`config.mk`:
```
export PLATFORM = asap7
export DESIGN_NAME = crack_engine
export DESIGN_NICKNAME = d
export VERILOG_FILES = /design/src/rtl/crack_pkg.sv /design/src/rtl/crack_brute_gen.sv /design/src/rtl/crack_engine.sv
export SDC_FILE = /design/constraint.sdc
export NUM_CORES = 1
export LEC_CHECK = 0
export BUFFER_PORTS_ARGS = -buffer_cell BUFx2_ASAP7_75t_R
export CAP_MARGIN = 10
export CORE_ASPECT_RATIO = 1.5
export CORE_UTILIZATION = 40
export CORNER = WC
export DETAILED_ROUTE_END_ITERATION = 7
export SETUP_SLACK_MARGIN = 5.0
export SLEW_MARGIN = 20
export SYNTH_ARGS = -nofsm -noshare
export SYNTH_HDL_FRONTEND = slang
export SYNTH_HIERARCHICAL = 1
export SYNTH_MINIMUM_KEEP_SIZE = 0
export SYNTH_SLANG_ARGS = --single-unit
```
`constraint.sdc`:
```
# times in ps, capacitances in fF
create_clock -name clk -period 4020 [get_ports clk]
set_clock_uncertainty 10 [all_clocks]
set_input_delay 603 -clock clk [delete_from_list [all_inputs] [get_ports clk]]
set_output_delay 603 -clock clk [all_outputs]
set_load 5 [all_outputs]
```
`src/rtl/crack_pkg.sv`:
```
// Shared types and constants for the hash-cracking engine.
// State encoding, LED codes and default parameter values.
package crack_pkg;

  typedef enum logic [2:0] {
    ST_IDLE    = 3'd0,
    ST_LOAD    = 3'd1,
    ST_DICT    = 3'd2,
    ST_BRUTE   = 3'd3,
    ST_SUCCESS = 3'd4,
    ST_FAIL    = 3'd5
  } state_e;

  localparam logic [2:0] LED_IDLE = 3'b011;
  localparam logic [2:0] LED_BUSY = 3'b100;
  localparam logic [2:0] LED_OK   = 3'b010;
  localparam logic [2:0] LED_FAIL = 3'b001;

  localparam int DEF_HASH_W         = 128;
  localparam int DEF_ADDR_W         = 8;
  localparam int DEF_DICT_START     = 1;
  localparam int DEF_DICT_SIZE      = 3;
  localparam int DEF_BRUTE_ATTEMPTS = 10;

  function automatic logic [2:0] led_code(input state_e s);
    logic [2:0] r;
    r = LED_IDLE;
    case (s)
      ST_LOAD,
      ST_DICT,
      ST_BRUTE:   r = LED_BUSY;
      ST_SUCCESS: r = LED_OK;
      ST_FAIL:    r = LED_FAIL;
      default:    r = LED_IDLE;
    endcase
    return r;
  endfunction

endpackage

```
`src/rtl/crack_brute_gen.sv`:
```
// Brute-force candidate counter: yields 0..ATTEMPTS-1, zero-extended.
// Held at zero while clr_i is high; last_o flags the final candidate.
module crack_brute_gen
  import crack_pkg::*;
#(
  parameter int HASH_W   = DEF_HASH_W,
  parameter int ATTEMPTS = DEF_BRUTE_ATTEMPTS
) (
  input  logic              clk,
  input  logic              reset,
  input  logic              clr_i,
  input  logic              adv_i,
  output logic [HASH_W-1:0] cand_o,
  output logic              last_o
);

  logic [31:0] cnt_q;
  logic [31:0] cnt_d;

  always_comb begin
    cnt_d = cnt_q;
    if (clr_i) begin
      cnt_d = '0;
    end else if (adv_i) begin
      cnt_d = cnt_q + 32'd1;
    end
  end

  always_ff @(posedge clk or posedge reset) begin
    if (reset) begin
      cnt_q <= '0;
    end else begin
      cnt_q <= cnt_d;
    end
  end

  assign cand_o = HASH_W'(cnt_q);
  assign last_o = (cnt_q == 32'(ATTEMPTS - 1));

endmodule

```
`src/rtl/crack_engine.sv`:
```
// Dictionary + optional brute-force hash cracker (BRUTE phase built
// only when CRACK_BRUTE_EN is defined; otherwise exhaustion -> FAIL).
module crack_engine
  import crack_pkg::*;
#(
  parameter int HASH_W         = DEF_HASH_W,
  parameter int ADDR_W         = DEF_ADDR_W,
  parameter int DICT_START     = DEF_DICT_START,
  parameter int DICT_SIZE      = DEF_DICT_SIZE,
  parameter int BRUTE_ATTEMPTS = DEF_BRUTE_ATTEMPTS
) (
  input  logic              clk,
  input  logic              reset,
  input  logic              start,
  output logic              mem_en,
  output logic [ADDR_W-1:0] mem_addr,
  input  logic [HASH_W-1:0] mem_rdata,
  output logic              hash_req,
  output logic [HASH_W-1:0] hash_cand,
  input  logic              hash_ack,
  input  logic [HASH_W-1:0] hash_out,
  output logic [2:0]        state,
  output logic [2:0]        led,
  output logic              found,
  output logic [HASH_W-1:0] found_word,
  output logic [31:0]       attempts
);

  if (longint'(DICT_START) + longint'(DICT_SIZE)
      > (longint'(1) << ADDR_W)) begin : g_bad_dict
    $error("crack_engine: dictionary exceeds address space");
  end
  if (DICT_SIZE < 0 || BRUTE_ATTEMPTS < 0) begin : g_bad_cnt
    $error("crack_engine: negative size parameter");
  end

  localparam logic [ADDR_W-1:0] A_START = ADDR_W'(DICT_START);
  localparam logic [ADDR_W-1:0] A_LAST  = ADDR_W'(DICT_SIZE - 1);

`ifdef CRACK_BRUTE_EN
  localparam state_e ST_EXH =
    (BRUTE_ATTEMPTS > 0) ? ST_BRUTE : ST_FAIL;
`else
  localparam state_e ST_EXH = ST_FAIL;
`endif

  state_e            st_q, st_d;
  logic              start_q;
  logic              rd_vld_q;
  logic              mem_en_q, mem_en_d;
  logic [ADDR_W-1:0] addr_q, addr_d;
  logic [ADDR_W-1:0] idx_q, idx_d;
  logic [HASH_W-1:0] tgt_q, tgt_d;
  logic [HASH_W-1:0] cand_q, cand_d;
  logic              req_q, req_d;
  logic              fnd_q, fnd_d;
  logic [HASH_W-1:0] fw_q, fw_d;
  logic [31:0]       att_q, att_d;

  logic start_rise;
  logic acc;
  logic hit;

  assign start_rise = start & ~start_q;
  // A hash_ack only counts while a request is outstanding.
  assign acc = req_q & hash_ack;
  assign hit = acc && (hash_out == tgt_q);

`ifdef CRACK_BRUTE_EN
  logic              br_adv;
  logic              br_last;
  logic [HASH_W-1:0] br_cand;

  crack_brute_gen #(
    .HASH_W  (HASH_W),
    .ATTEMPTS(BRUTE_ATTEMPTS)
  ) u_brute (
    .clk   (clk),
    .reset (reset),
    .clr_i (st_q != ST_BRUTE),
    .adv_i (br_adv),
    .cand_o(br_cand),
    .last_o(br_last)
  );
`endif

  always_comb begin
    st_d     = st_q;
    mem_en_d = 1'b0;
    addr_d   = addr_q;
    idx_d    = idx_q;
    tgt_d    = tgt_q;
    cand_d   = cand_q;
    req_d    = req_q;
    fnd_d    = fnd_q;
    fw_d     = fw_q;
    att_d    = att_q;
`ifdef CRACK_BRUTE_EN
    br_adv   = 1'b0;
`endif
    if (acc && att_q != '1) begin
      att_d = att_q + 32'd1;
    end
    case (st_q)
      ST_IDLE: begin
        if (start_rise && !hash_ack) begin
          mem_en_d = 1'b1;
          addr_d   = '0;
          st_d     = ST_LOAD;
        end
      end
      ST_LOAD: begin
        if (rd_vld_q) begin
          tgt_d = mem_rdata;
          idx_d = '0;
          if (DICT_SIZE > 0) begin
            mem_en_d = 1'b1;
            addr_d   = A_START;
            st_d     = ST_DICT;
          end else begin
            st_d = ST_EXH;
          end
        end
      end
      ST_DICT: begin
        if (rd_vld_q) begin
          cand_d = mem_rdata;
          req_d  = 1'b1;
        end
        if (acc) begin
          req_d = 1'b0;
          if (hit) begin
            fnd_d = 1'b1;
            fw_d  = cand_q;
            st_d  = ST_SUCCESS;
          end else if (idx_q == A_LAST) begin
            st_d = ST_EXH;
          end else begin
            idx_d    = idx_q + 1'b1;
            mem_en_d = 1'b1;
            addr_d   = A_START + idx_q + 1'b1;
          end
        end
      end
`ifdef CRACK_BRUTE_EN
      ST_BRUTE: begin
        // Idle cycle between requests loads the next candidate.
        if (!req_q) begin
          cand_d = br_cand;
          req_d  = 1'b1;
        end else if (acc) begin
          req_d = 1'b0;
          if (hit) begin
            fnd_d = 1'b1;
            fw_d  = cand_q;
            st_d  = ST_SUCCESS;
          end else if (br_last) begin
            st_d = ST_FAIL;
          end else begin
            br_adv = 1'b1;
          end
        end
      end
`endif
      default: ;
    endcase
  end

  always_ff @(posedge clk or posedge reset) begin
    if (reset) begin
      st_q     <= ST_IDLE;
      start_q  <= 1'b0;
      rd_vld_q <= 1'b0;
      mem_en_q <= 1'b0;
      addr_q   <= '0;
      idx_q    <= '0;
      tgt_q    <= '0;
      cand_q   <= '0;
      req_q    <= 1'b0;
      fnd_q    <= 1'b0;
      fw_q     <= '0;
      att_q    <= '0;
    end else begin
      st_q     <= st_d;
      start_q  <= start;
      rd_vld_q <= mem_en_q;
      mem_en_q <= mem_en_d;
      addr_q   <= addr_d;
      idx_q    <= idx_d;
      tgt_q    <= tgt_d;
      cand_q   <= cand_d;
      req_q    <= req_d;
      fnd_q    <= fnd_d;
      fw_q     <= fw_d;
      att_q    <= att_d;
    end
  end

  assign mem_en     = mem_en_q;
  assign mem_addr   = addr_q;
  assign hash_req   = req_q;
  assign hash_cand  = cand_q;
  assign state      = st_q;
  assign led        = led_code(st_q);
  assign found      = fnd_q;
  assign found_word = fw_q;
  assign attempts   = att_q;

endmodule

```
; Yosys cells after proc, flatten, opt, wreduce, memory -nomap -nowiden
; Index checks and enable logic that the tools add are counted.
[totals]
ff_bits = 440
output_inout_bits = 305
word_cells = 74
[op_classes]
addsub = 3
eq_ne = 14
n_mux = 26
n_bitwise = 3
reduce_logical = 16
[op_table]
columns = operator, count
row1 = $eq A128 B128 Y1, 1
row2 = $mux W8, 9
row3 = $add A32 B1 Y32 const B, 1
row4 = $ne A32 B32 Y1 const B, 1
row5 = $pmux W8 S3, 1
row6 = $pmux W3 S3, 2
row7 = $pmux W8 S2, 1
row8 = $mux W3, 5
row9 = $ne A2 B2 Y1 const B, 5
row10 = $reduce_and A5 Y1, 2
row11 = $add A1 B8 Y8 const A, 1
row12 = $add A8 B1 Y8 const B, 1
row13 = $eq A8 B2 Y1 const B, 1
row14 = $mux W1, 7
row15 = $eq A3 B2 Y1 const B, 2
row16 = $eq A3 B3 Y1 const B, 2
row17 = $reduce_and A2 Y1, 3
row18 = $reduce_and A6 Y1, 1
row19 = $reduce_bool A2 Y1, 2
row20 = $eq A3 B1 Y1 const B, 1
row21 = $logic_and A1 B1 Y1, 3
row22 = $logic_not A3 Y1, 1
row23 = $ne A3 B3 Y1 const B, 1
row24 = $pmux W1 S3, 1
row25 = other kinds (6), 7

; Logic depth before layout (Yosys ltp)
; Gate-level depths: netlist of run 1.
[logic_depth]
ltp_word = 6
depth_mapped = 9
depth_no_buf = 8

; Worst setup path after synthesis of run 1
; OpenSTA, ideal clock, no wires.
[synth_path]
path_type = in2reg
from = input hash_out[23]
to = register st_q[2] (netlist: state[2])
setup_ps = 33.0
arrival_ps = 1018.0
required_time_ps = 3977.0
path_slack_ps = 2959.0
cell_stages = 9
path_buffers = 1
path_cell_list = XOR2x2 -> AND4x1 -> AND5x1 -> AND4x1 -> AND4x2 -> AO21x1 -> OR2x2 -> OA211x2 -> BUFx3
[synth_between]
elab_chain_len = 5
word_cells_on_any_way = 7
[synth_rtl]
columns = item, line_no
row1 = "start, declared", crack_engine.sv:21  ; input logic [HASH_W-1:0] hash_out,
row2 = $eq A128 B128 Y1 (*), crack_engine.sv:67  ; assign hit = acc && (hash_out == tgt_q);
row3 = $logic_and A1 B1 Y1 (*), crack_engine.sv:67
row4 = $mux W3, crack_engine.sv:132  ; if (hit) begin
row5 = $mux W3, crack_engine.sv:130  ; if (acc) begin
row6 = $pmux W3 S3, crack_engine.sv:104  ; case (st_q)
row7 = "end signal, assigned", crack_engine.sv:184  ; st_q <= st_d;
row8 = "end, declared", crack_engine.sv:47  ; state_e st_q, st_d;
; Every way passes the cells marked *; elsewhere a longest branch is shown, timed or not. The select of a mux whose other input is x is not followed.
; A chain may end at the register's enable or synchronous reset.

; Worst setup path after layout of run 1
[layout_path]
from = input hash_out[111]
to = register addr_q[7] (netlist: mem_addr[7])
[layout_between]
elab_chain_len = 4
[layout_rtl]
columns = item, line_no
row1 = $eq A128 B128 Y1, crack_engine.sv:67
row2 = $logic_and A1 B1 Y1, crack_engine.sv:67
row3 = $ne A2 B2 Y1 (no source line), --
row4 = $reduce_and A6 Y1 (no source line), --
row5 = "end signal, assigned", crack_engine.sv:188  ; addr_q <= addr_d;
row6 = "end, declared", crack_engine.sv:51  ; logic [ADDR_W-1:0] addr_q, addr_d;
; No other way between the ends.

==> qor.txt, run 1 <==
Commonest cells in the netlist - 440 x DFFASRHQNx1, 395 x OA21x2, 315 x INVx1
Cts repair resizes - 0
FF+latch count, synth - 440
HP Class - flop to flop
LEAKAGE - 4070 nW
Yosys warns - 32
HPWL after DPL - 7.02 mm
Die height - 35.9 um
Rows - 125
IO Count - 565
CP Cell Sequence - BUFx2 > XOR2x2 > AND4x1 > AND5x1 > AND4x1 > AND4x2 > NAND2x2 > BUFx5 > BUFx16f > NAND2x1 > AO21x1
DRT Wirelength - 8.96 mm
Worst-Skew Late Latency - 144 ps
Area of the die - 883 um2
Clock Path Buffers - 3
WL M2 - 3.19 mm
Crit Path Class - input port to flop
Asr flop ratio synth - 100%
Area fraction of the dominant cell type after synthesis - 54.5%
Placed cells - 3,157
Hold-fix buffer count after cts - 0
First-pass GRT wire length - 12.8 mm
Worst r2r src - tgt_q[111]$_DFFE_PP0P_
Crit path launch type - input port
Dominant register cell in the synthesized netlist - DFFASRHQNx1
Post-placement setup slack - 2582 ps
CTS tree - built
Num CTS Buffers - 24
Final WS setup - 2767 ps
RSZ-0062 raised after global routing - no
Root Driver - BUFx8
Slew @ Worst Pin - 243 ps
CP delay by family, top - simple AND/OR/NAND/NOR gates
Initial core utilization - 40.3%
Final setup fails - 0
Buffers on Ports - 564
Pwr Total - 0.313 mW
Overall Global Routing Usage - 11.9%
Seq/Total Area, Yosys - 54.5%
Slowest cell delay on critical path - 123 ps
Final hold slack - 61.4 ps
Post-CTS Setup Bufs - 0
Design area - 382 um2
Final Util - 50.2%
Vias per cell - 6.92
Crit path depth - 11
Ant diodes - 0
Iter 0 DRT Violations - 415
Vias - 22.2k
Yosys top cell by area - DFFASRHQNx1
H-tree depth - 1
Crit path arrival time - 1344 ps
Layout Cells excl Fill - 3,213
Number of distinct library cells after synthesis - 41
Routed Antenna Nets - 0
WP data required - 4111 ps
Final #Nets - 3,206
Mapped Cells - 1,990
Rel. slew slack - 24.2%
Cell Area, Placed - 368 um2
Core Footprint - 760 um2
Clk pin slew, worst setup/hold paths - 26 ps
Drt drc - 0
Post-Syn Area - 306 um2
Top-count cell post-synth - DFFASRHQNx1
Layout cell share with drive strength beyond 1 - 40.6%
Slowest cell on the critical path - AND4x2
Worst Setup SP - hash_out[111]
Worst VDD drop - 0.000320 V
Drt first pass iters - 4
WHS Path Cells - 1
Post-DR wirelength/cell - 2.79 um
FF+latch area - 167 um2
Synth top area cells - DFFASRHQNx1 54%, OA21x2 13%, NAND2x1 8.2%
Max_cap viols - 0
WL M4 - 1.06 mm
PwrDens - 820 nW/um2
Tcrit/Tclk final - 31.2%
Final hold vios - 0
Area growth from synthesis to layout - 24.6%
Outcome - completed
Number of global-route vias before repair - 20.0k
Cells on worst reg2reg path - 10
FMAX - 798 MHz
Crit path time final - 1253 ps
Fill cells - 3,994
Syn Area/Cell - 0.154 um2
Critical path endpoint category - flop
M3 Routed Length - 4.07 mm
Gpl congestion - 0.590
Setup TNS - 0 ps
Multi-input combinational cell area - 117 um2
Grt ovf - 0
CP dominant cell by count - AND4x1
Fin. max-slew vios - 0
Hold Path Origin - mem_en$_DFF_PP0_
Die width - 24.6 um
Largest fanout on the critical path - 40
Worst path bufs/invs - 3
Largest net degree at the start of global routing - 83
# clock sinks - 440
placed cells by master (no fill, tap or decap), types with 7 or more instances in the layout:
master	n
BUFx16f	29
TIEHIx1	440
NAND2x1	288
BUFx5	11
AND3x1	9
OA21x2	395
OAI21x1	12
AO21x1	135
DFFASRHQNx1	440
OAI22x1	8
OR3x1	23
XNOR2x2	26
AND2x2	11
XOR2x2	92
AND4x1	32
BUFx10	7
OR2x2	12
OR4x1	7
INVx1	314
AND5x1	12
BUFx8	8
BUFx2	570
NOR2x1	13
state kept, by name (all words and copies together), names as in the netlist:
| name | count |
|---|---|
| attempts | 32 |
| found | 1 |
| found_word | 128 |
| hash_cand | 128 |
| hash_req | 1 |
| idx_q | 8 |
| mem_addr | 8 |
| mem_en | 1 |
| rd_vld_q | 1 |
| start_q | 1 |
| state | 3 |
| tgt_q | 128 |
metal layers:
| metal | share of wire, % | up-vias | track usage (%) |
|---|---|---|---|
| M1 | - | 7809 | - |
| M2 | 36 | 12600 | 26.4 |
| M3 | 45 | 1542 | 22.7 |
| M4 | 12 | 314 | 4.78 |
| M5 | 7.1 | 6 | 5.02 |
| M6 | 0 | 0 | 0 |
| M7 | 0 | - | 0 |
kinds of logic after synthesis:
logic type             share of synthesized area [%]
XOR/XNOR                                        6.52
other                                         0.0143
AND/OR/NAND/NOR                                 12.9
AO/OA/AOI/OAI                                   18.9
flip-flops                                      54.5
buffers and inverters                           7.26
where the power goes:
part	switching [mW]	total, mW	internal [mW]
clock network	0.0359	0.0746	0.0384
logic	0.0720	0.123	0.0482
registers	0.0145	0.115	0.0996
total	0.122	0.313	0.186
worst paths after layout:
kind / slack (ps) / end
max reg2reg: 3128 / mem_addr[7]$_DFFE_PP0P_
max in group asynchronous: 3098 / hash_cand[16]$_DFFE_PP0P_
max: 2767 / mem_addr[7]$_DFFE_PP0P_
min: 61 / rd_vld_q$_DFF_PP0_
min in group asynchronous: 500 / found_word[93]$_DFFE_PP0P_
min reg2reg: 61 / rd_vld_q$_DFF_PP0_
final cells by class:
type	count	area share (%)
Clock inverter	8	0.245
Inverter	315	3.62
Clock buffer	35	2.42
Sequential cell	440	43.7
Timing Repair Buffer	599	12.3
Tie cell	440	5.04
Multi-Input combinational cell	1126	30.7
Tap cell	250	1.91
No activity file was read; power rests on OpenSTA's default activity.
==> run 2, diff against run 1 <==
Settings changed: ABC_AREA set to 1, PLACE_DENSITY set to 0.65.
Clock period 4020 ps to 1120 ps, I/O delays scaled along.
==> run 2 against run 1 <==
Die area rose by 11%. Register-to-register slack worse by 2800 ps. Worst hold slack worse by 44 ps. Combinational power shrank 19%. Sequential share of layout area is 3.4 points lower. Synthesized area rose by 11%. Flip-flop and latch count stayed put. Total power up 89%. Final area is 8.5% higher.
==> qor.txt, run 2 <==
Core Footprint - 847 um2
Rows - 132
Drt first pass iters - 4
Hold Path Origin - start
Post-DR wirelength/cell - 2.53 um
Most common cell after layout, fill and taps aside - BUFx2
Area of the die - 975 um2
# clock sinks - 440
Clock power share - 44.4%
Yosys top cell by area - DFFASRHQNx1
Grt ovf - 0
Final hold slack - 17.3 ps
Final setup fails - 0
Yosys warns - 32
Slowest cell on the critical path - DFFASRHQNx1
Internal reg-to-reg setup slack - 378 ps
Crit Path Class - flop to flop
Crit path launch type - flop
Final hold vios - 0
Final WS setup - 378 ps
Clock Path Buffers - 3
Outcome - completed
Post-Syn Area - 341 um2
Post-CTS Setup Bufs - 0
IO Count - 565
Post-placement setup slack - 322 ps
Worst r2r src - tgt_q[108]$_DFFE_PP0P_
Clk pin slew, worst setup/hold paths - 25 ps
Initial core utilization - 40.3%
First-pass GRT wire length - 13.2 mm
Switch share - 33.9%
Drt drc - 0
Setup TNS - 0 ps
Cts repair resizes - 0
HP Class - input port to flop
M3 Routed Length - 4.20 mm
Combinational Power Share - 16.8%
Vias per cell - 6.64
Seq/Total Area, Yosys - 48.9%
Fin. max-slew vios - 0
Syn Area/Cell - 0.143 um2
RSZ-0062 raised after global routing - no
Die width - 25.8 um
H-tree depth - 1
CTS tree - built
Asr flop ratio synth - 100%
Final #Nets - 3,605
Dominant register cell in the synthesized netlist - DFFASRHQNx1
Worst Setup SP - tgt_q[108]$_DFFE_PP0P_
Routed Antenna Nets - 0
FF+latch count, synth - 440
Psw - 0.200 mW
Hold-fix buffer count after cts - 0
Mapped Cells - 2,384
Gpl congestion - 0.565
Buffers on Ports - 564
Critical path endpoint category - flop
HPWL after DPL - 7.18 mm
P_int - 0.386 mW
Crit path arrival time - 865 ps
Slowest cell delay on critical path - 128 ps
Rel. slew slack - 22.3%
Tcrit/Tclk final - 66.2%
Slew @ Worst Pin - 249 ps
Iter 0 DRT Violations - 489
Worst-Skew Late Latency - 147 ps
FMAX - 1350 MHz
WP data required - 1243 ps
Number of global-route vias before repair - 21.4k
WL M4 - 1.25 mm
Sequential power share - 38.7%
Num CTS Buffers - 25
Area fraction of the dominant cell type after synthesis - 48.9%
Ant diodes - 0
CP dominant cell by count - NOR2x1
Final Util - 48.9%
Root Driver - BUFx8
WL M2 - 3.26 mm
Layout cell share with drive strength beyond 1 - 29.1%
PwrDens - 1430 nW/um2
Area growth from synthesis to layout - 21.4%
Synth top area cells - DFFASRHQNx1 49%, NOR2x1 7.8%, NAND2x1 7.5%
CP Cell Sequence - OA22x2 > NAND2x1 > NOR2x1 > NAND3x1 > INVx1 > NAND2x1 > NOR2x1 > NAND2x2 > BUFx5 > NOR2x1 > AO21x1
Top-count cell post-synth - DFFASRHQNx1
Overall Global Routing Usage - 11.0%
Vias - 24.1k
LEAKAGE - 4470 nW
Max_cap viols - 0
Largest net degree at the start of global routing - 84
Pwr Total - 0.591 mW
Most frequent cells in the layout - 578 x BUFx2, 440 x DFFASRHQNx1, 440 x TIEHIx1
Number of distinct library cells after synthesis - 33
Largest fanout on the critical path - 62
DRT Wirelength - 9.18 mm
Die height - 37.8 um
Crit path time final - 742 ps
Commonest cells in the netlist - 440 x DFFASRHQNx1, 372 x INVx1, 304 x NOR2x1
Worst VDD drop - 0.00109 V
run 2: cells by family (layout without fill, tap and decap cells):
family	Yosys count	count (layout)	share of synthesized area, %
other	1	440	0.0128
AO/OA/AOI/OAI	487	487	14.1
XOR/XNOR	167	167	7.86
buffers and inverters	482	1022	7.84
flip-flops	440	440	48.9
AND/OR/NAND/NOR	807	807	21.3
run 2: final timing paths:
| kind | to | depth (start not counted) |
|---|---|---|
| min in group asynchronous | found_word[97]$_DFFE_PP0P_ | 2 |
| worst min register to register | rd_vld_q$_DFF_PP0_ | 1 |
| worst min-delay path | start_q$_DFF_PP0_ | 1 |
| max in group asynchronous | tgt_q[55]$_DFFE_PP0P_ | 6 |
| worst max register to register | found_word[17]$_DFFE_PP0P_ | 11 |
| worst max-delay path | found_word[17]$_DFFE_PP0P_ | 11 |
run 2: power groups by stage:
stage	sequential (mW)	combinational [mW]	clock, mW
2_1_floorplan	0.234	0.0662	0
3_3_place_gp	0.234	0.0982	0
3_5_place_dp	0.234	0.0984	0
4_1_cts	0.229	0.0987	0.265
5_1_grt	0.229	0.105	0.277
6_report	0.229	0.0994	0.263
run 2: metrics by stage:
step,std cells,area [um2]
6_report,3627,414
5_1_grt,3627,414
4_1_cts,3621,412
3_5_place_dp,3576,402
3_3_place_gp,3574,402
2_1_floorplan,2823,360
run 2: critical path: cells and delay by family (launching register included):
family | cells | cell delay [ps]
AO/OA/AOI/OAI | 2 | 97
buffers and inverters | 2 | 155
flip-flops | 1 | 128
AND/OR/NAND/NOR | 7 | 298
run 2: routing by layer:
| layer | up-vias | global-route usage (%) | share of wire [%] |
|---|---|---|---|
| M4 | 299 | 5.04 | 14 |
| M1 | 8866 | - | - |
| M6 | 0 | 0 | 0.087 |
| M7 | - | 0 | 0 |
| M3 | 1574 | 21.2 | 46 |
| M5 | 12 | 3.44 | 5.0 |
| M2 | 13300 | 24.8 | 36 |
run 2: final cells by class:
| type | count | area, um2 |
|---|---|---|
| Tap cell | 264 | 7.70 |
| Clock inverter | 14 | 1.49 |
| Sequential cell | 440 | 167 |
| Tie cell | 440 | 19.2 |
| Fill cell | 4599 | 433 |
| Multi-Input combinational cell | 1461 | 147 |
| Inverter | 376 | 16.7 |
| Timing Repair Buffer | 601 | 46.2 |
| Clock buffer | 31 | 8.35 |
==> run 3, diff against run 2 <==
Clock period 1120 ps to 606 ps, I/O delays scaled along.
==> run 3 against run 2 <==
Setup slack got worse by 350 ps. First-iteration DRC count up 4.9%. Final area is 5.2% higher. Clock-buffer cell count rose by 4. Combinational power grew 110%. Routed wire length is 2.6% higher. Worst hold slack got worse by 11 ps. Largest power group unchanged. Register-to-register slack worse by 350 ps. Sequential power increased by 84%. Non-clock buffer count rose by 279. Maximum frequency rose by 28%. Sequential share of layout area down 2.0 points.
==> qor.txt, run 3 (synthesis gave the netlist of run 2 again) <==
Gpl congestion - 0.585
WP data required - 696 ps
HP Class - input port to flop
Num CTS Buffers - 25
Psw - 0.373 mW
Crit path arrival time - 671 ps
PwrDens - 2580 nW/um2
Rel. slew slack - 41.6%
Worst Setup SP - tgt_q[33]$_DFFE_PP0P_
RSZ-0062 raised after global routing - yes
# clock sinks - 440
CP delay by family, top - buffers and inverters
Layout cell share with drive strength beyond 1 - 34.5%
Worst-Skew Late Latency - 148 ps
P_int - 0.743 mW
Vias per cell - 6.56
Final #Nets - 3,884
Slew @ Worst Pin - 187 ps
Max_cap viols - 0
Buffers on Ports - 564
Cell Area, Placed - 407 um2
Fin. max-slew vios - 0
Tcrit/Tclk final - 95.9%
Area growth from synthesis to layout - 27.7%
Drt first pass iters - 4
LEAKAGE - 4800 nW
Overall Global Routing Usage - 11.3%
Rows - 132
H-tree depth - 1
Vias - 25.6k
Final setup fails - 0
Hold Path Origin - mem_rdata[125]
HPWL after DPL - 7.48 mm
Sequential power share - 37.6%
Largest fanout on the critical path - 17
Worst VDD drop - 0.00162 V
Die width - 25.8 um
Crit Path Class - flop to flop
M4 Usage GRT - 4.18%
Crit path time final - 581 ps
Fill cells - 4,576
IO Count - 565
CP Cell Sequence - XOR2x2 > NAND3x1 > INVx1 > AND2x2 > INVx1 > NOR2x1 > NAND2x1 > NOR2x1 > BUFx2 > AOI21x1 > BUFx5 > INVx1 > OAI22x1
Final Util - 51.4%
Root Driver - BUFx8
Setup TNS - 0 ps
Combinational Power Share - 18.4%
Most frequent cells in the layout - 835 x BUFx2, 440 x DFFASRHQNx1, 440 x TIEHIx1
Switch share - 33.3%
GR Util M2 - 25.6%
CTS tree - built
Initial core utilization - 40.3%
Final hold vios - 0
Largest net degree at the start of global routing - 173
Routed Antenna Nets - 0
Clk pin slew, worst setup/hold paths - 29 ps
CP dominant cell by count - INVx1
Critical path endpoint category - flop
Crit path launch type - flop
Area of the die - 975 um2
Worst path bufs/invs - 5
Grt ovf - 0
Slowest cell delay on critical path - 110 ps
First-pass GRT wire length - 13.7 mm
Ant diodes - 0
Busiest grt layer - M2
Number of global-route vias before repair - 23.0k
Design area - 435 um2
Clock power share - 44.0%
Die height - 37.8 um
GR Util M3 - 22.6%
Most common cell after layout, fill and taps aside - BUFx2
Slowest cell on the critical path - DFFASRHQNx1
Worst r2r src - tgt_q[33]$_DFFE_PP0P_
Iter 0 DRT Violations - 513
Clock Path Buffers - 3
Core Footprint - 847 um2
Post-DR wirelength/cell - 2.41 um
FMAX - 1720 MHz
Drt drc - 0
Outcome - completed
DRT Wirelength - 9.42 mm
[run 3: final timing paths]
kind | to | slack (ps) | cells after the start
min in group asynchronous | found_word[124]$_DFFE_PP0P_ | 15 | 4
max in group asynchronous | hash_cand[72]$_DFFE_PP0P_ | 307 | 6
hold / removal | tgt_q[125]$_DFFE_PP0P_ | 6 | 3
hold reg to reg | rd_vld_q$_DFF_PP0_ | 68 | 1
setup reg to reg | mem_addr[0]$_DFFE_PP0P_ | 25 | 13
setup / recovery | mem_addr[0]$_DFFE_PP0P_ | 25 | 13
[run 3: repair_timing]
action | CTS | global route
setup endpoints to repair | 0 | 96
endpoints found under the hold margin | 288 | 50
gates resized for setup | 0 | 13
hold buffers | 214 | 12
setup buffers | 0 | 5
[run 3: through the flow]
stage / cells / total power [mW] / hold slack, ps / worst slack, ps
floorplan: 2823 / 0.551 / 62.0 / 30.4
global placement: 3628 / 0.616 / 66.8 / 18.4
detailed placement: 3628 / 0.617 / 63.8 / 16.5
CTS: 3886 / 1.13 / 0.133 / 7.14
global route: 3905 / 1.16 / 0.0777 / 3.41
finish: 3905 / 1.12 / 6.34 / 25.1
[run 3: layout make-up]
cell class / instances / area, um2 / area share [%]
repair buffers: 880 / 67.4 / 15.5
multi-input cells: 1461 / 147 / 33.8
flip-flops and latches: 440 / 167 / 38.3
well taps: 264 / 7.70 / 1.77
tie cells: 440 / 19.2 / 4.42
clock buffers: 35 / 9.01 / 2.07
inverters: 376 / 17.0 / 3.90
clock inverters: 9 / 0.831 / 0.191
[run 3: metal layers]
layer  wire, um  vias to the layer above  part of all wire, %
M1            -                     9423                    -
M6            0                        2                    0
M5          447                        4                  4.7
M7            0                        -                    0
M4         1230                      298                   13
M3         4460                     1780                   47
M2         3290                    14100                   35
[run 3: power groups by stage]
stage                     clock network [mW]  logic [mW]  registers (mW)
after floorplan                            0       0.120           0.431
after global placement                     0       0.185           0.431
after detailed placement                   0       0.186           0.431
after CTS                              0.499       0.205           0.421
after global routing                   0.518       0.218           0.422
final                                  0.493       0.207           0.421
[run 3: tightest hold or removal path, stage by stage]
cell and delay (ps):
BUFx2 23, BUFx2 33, OA21x2 37
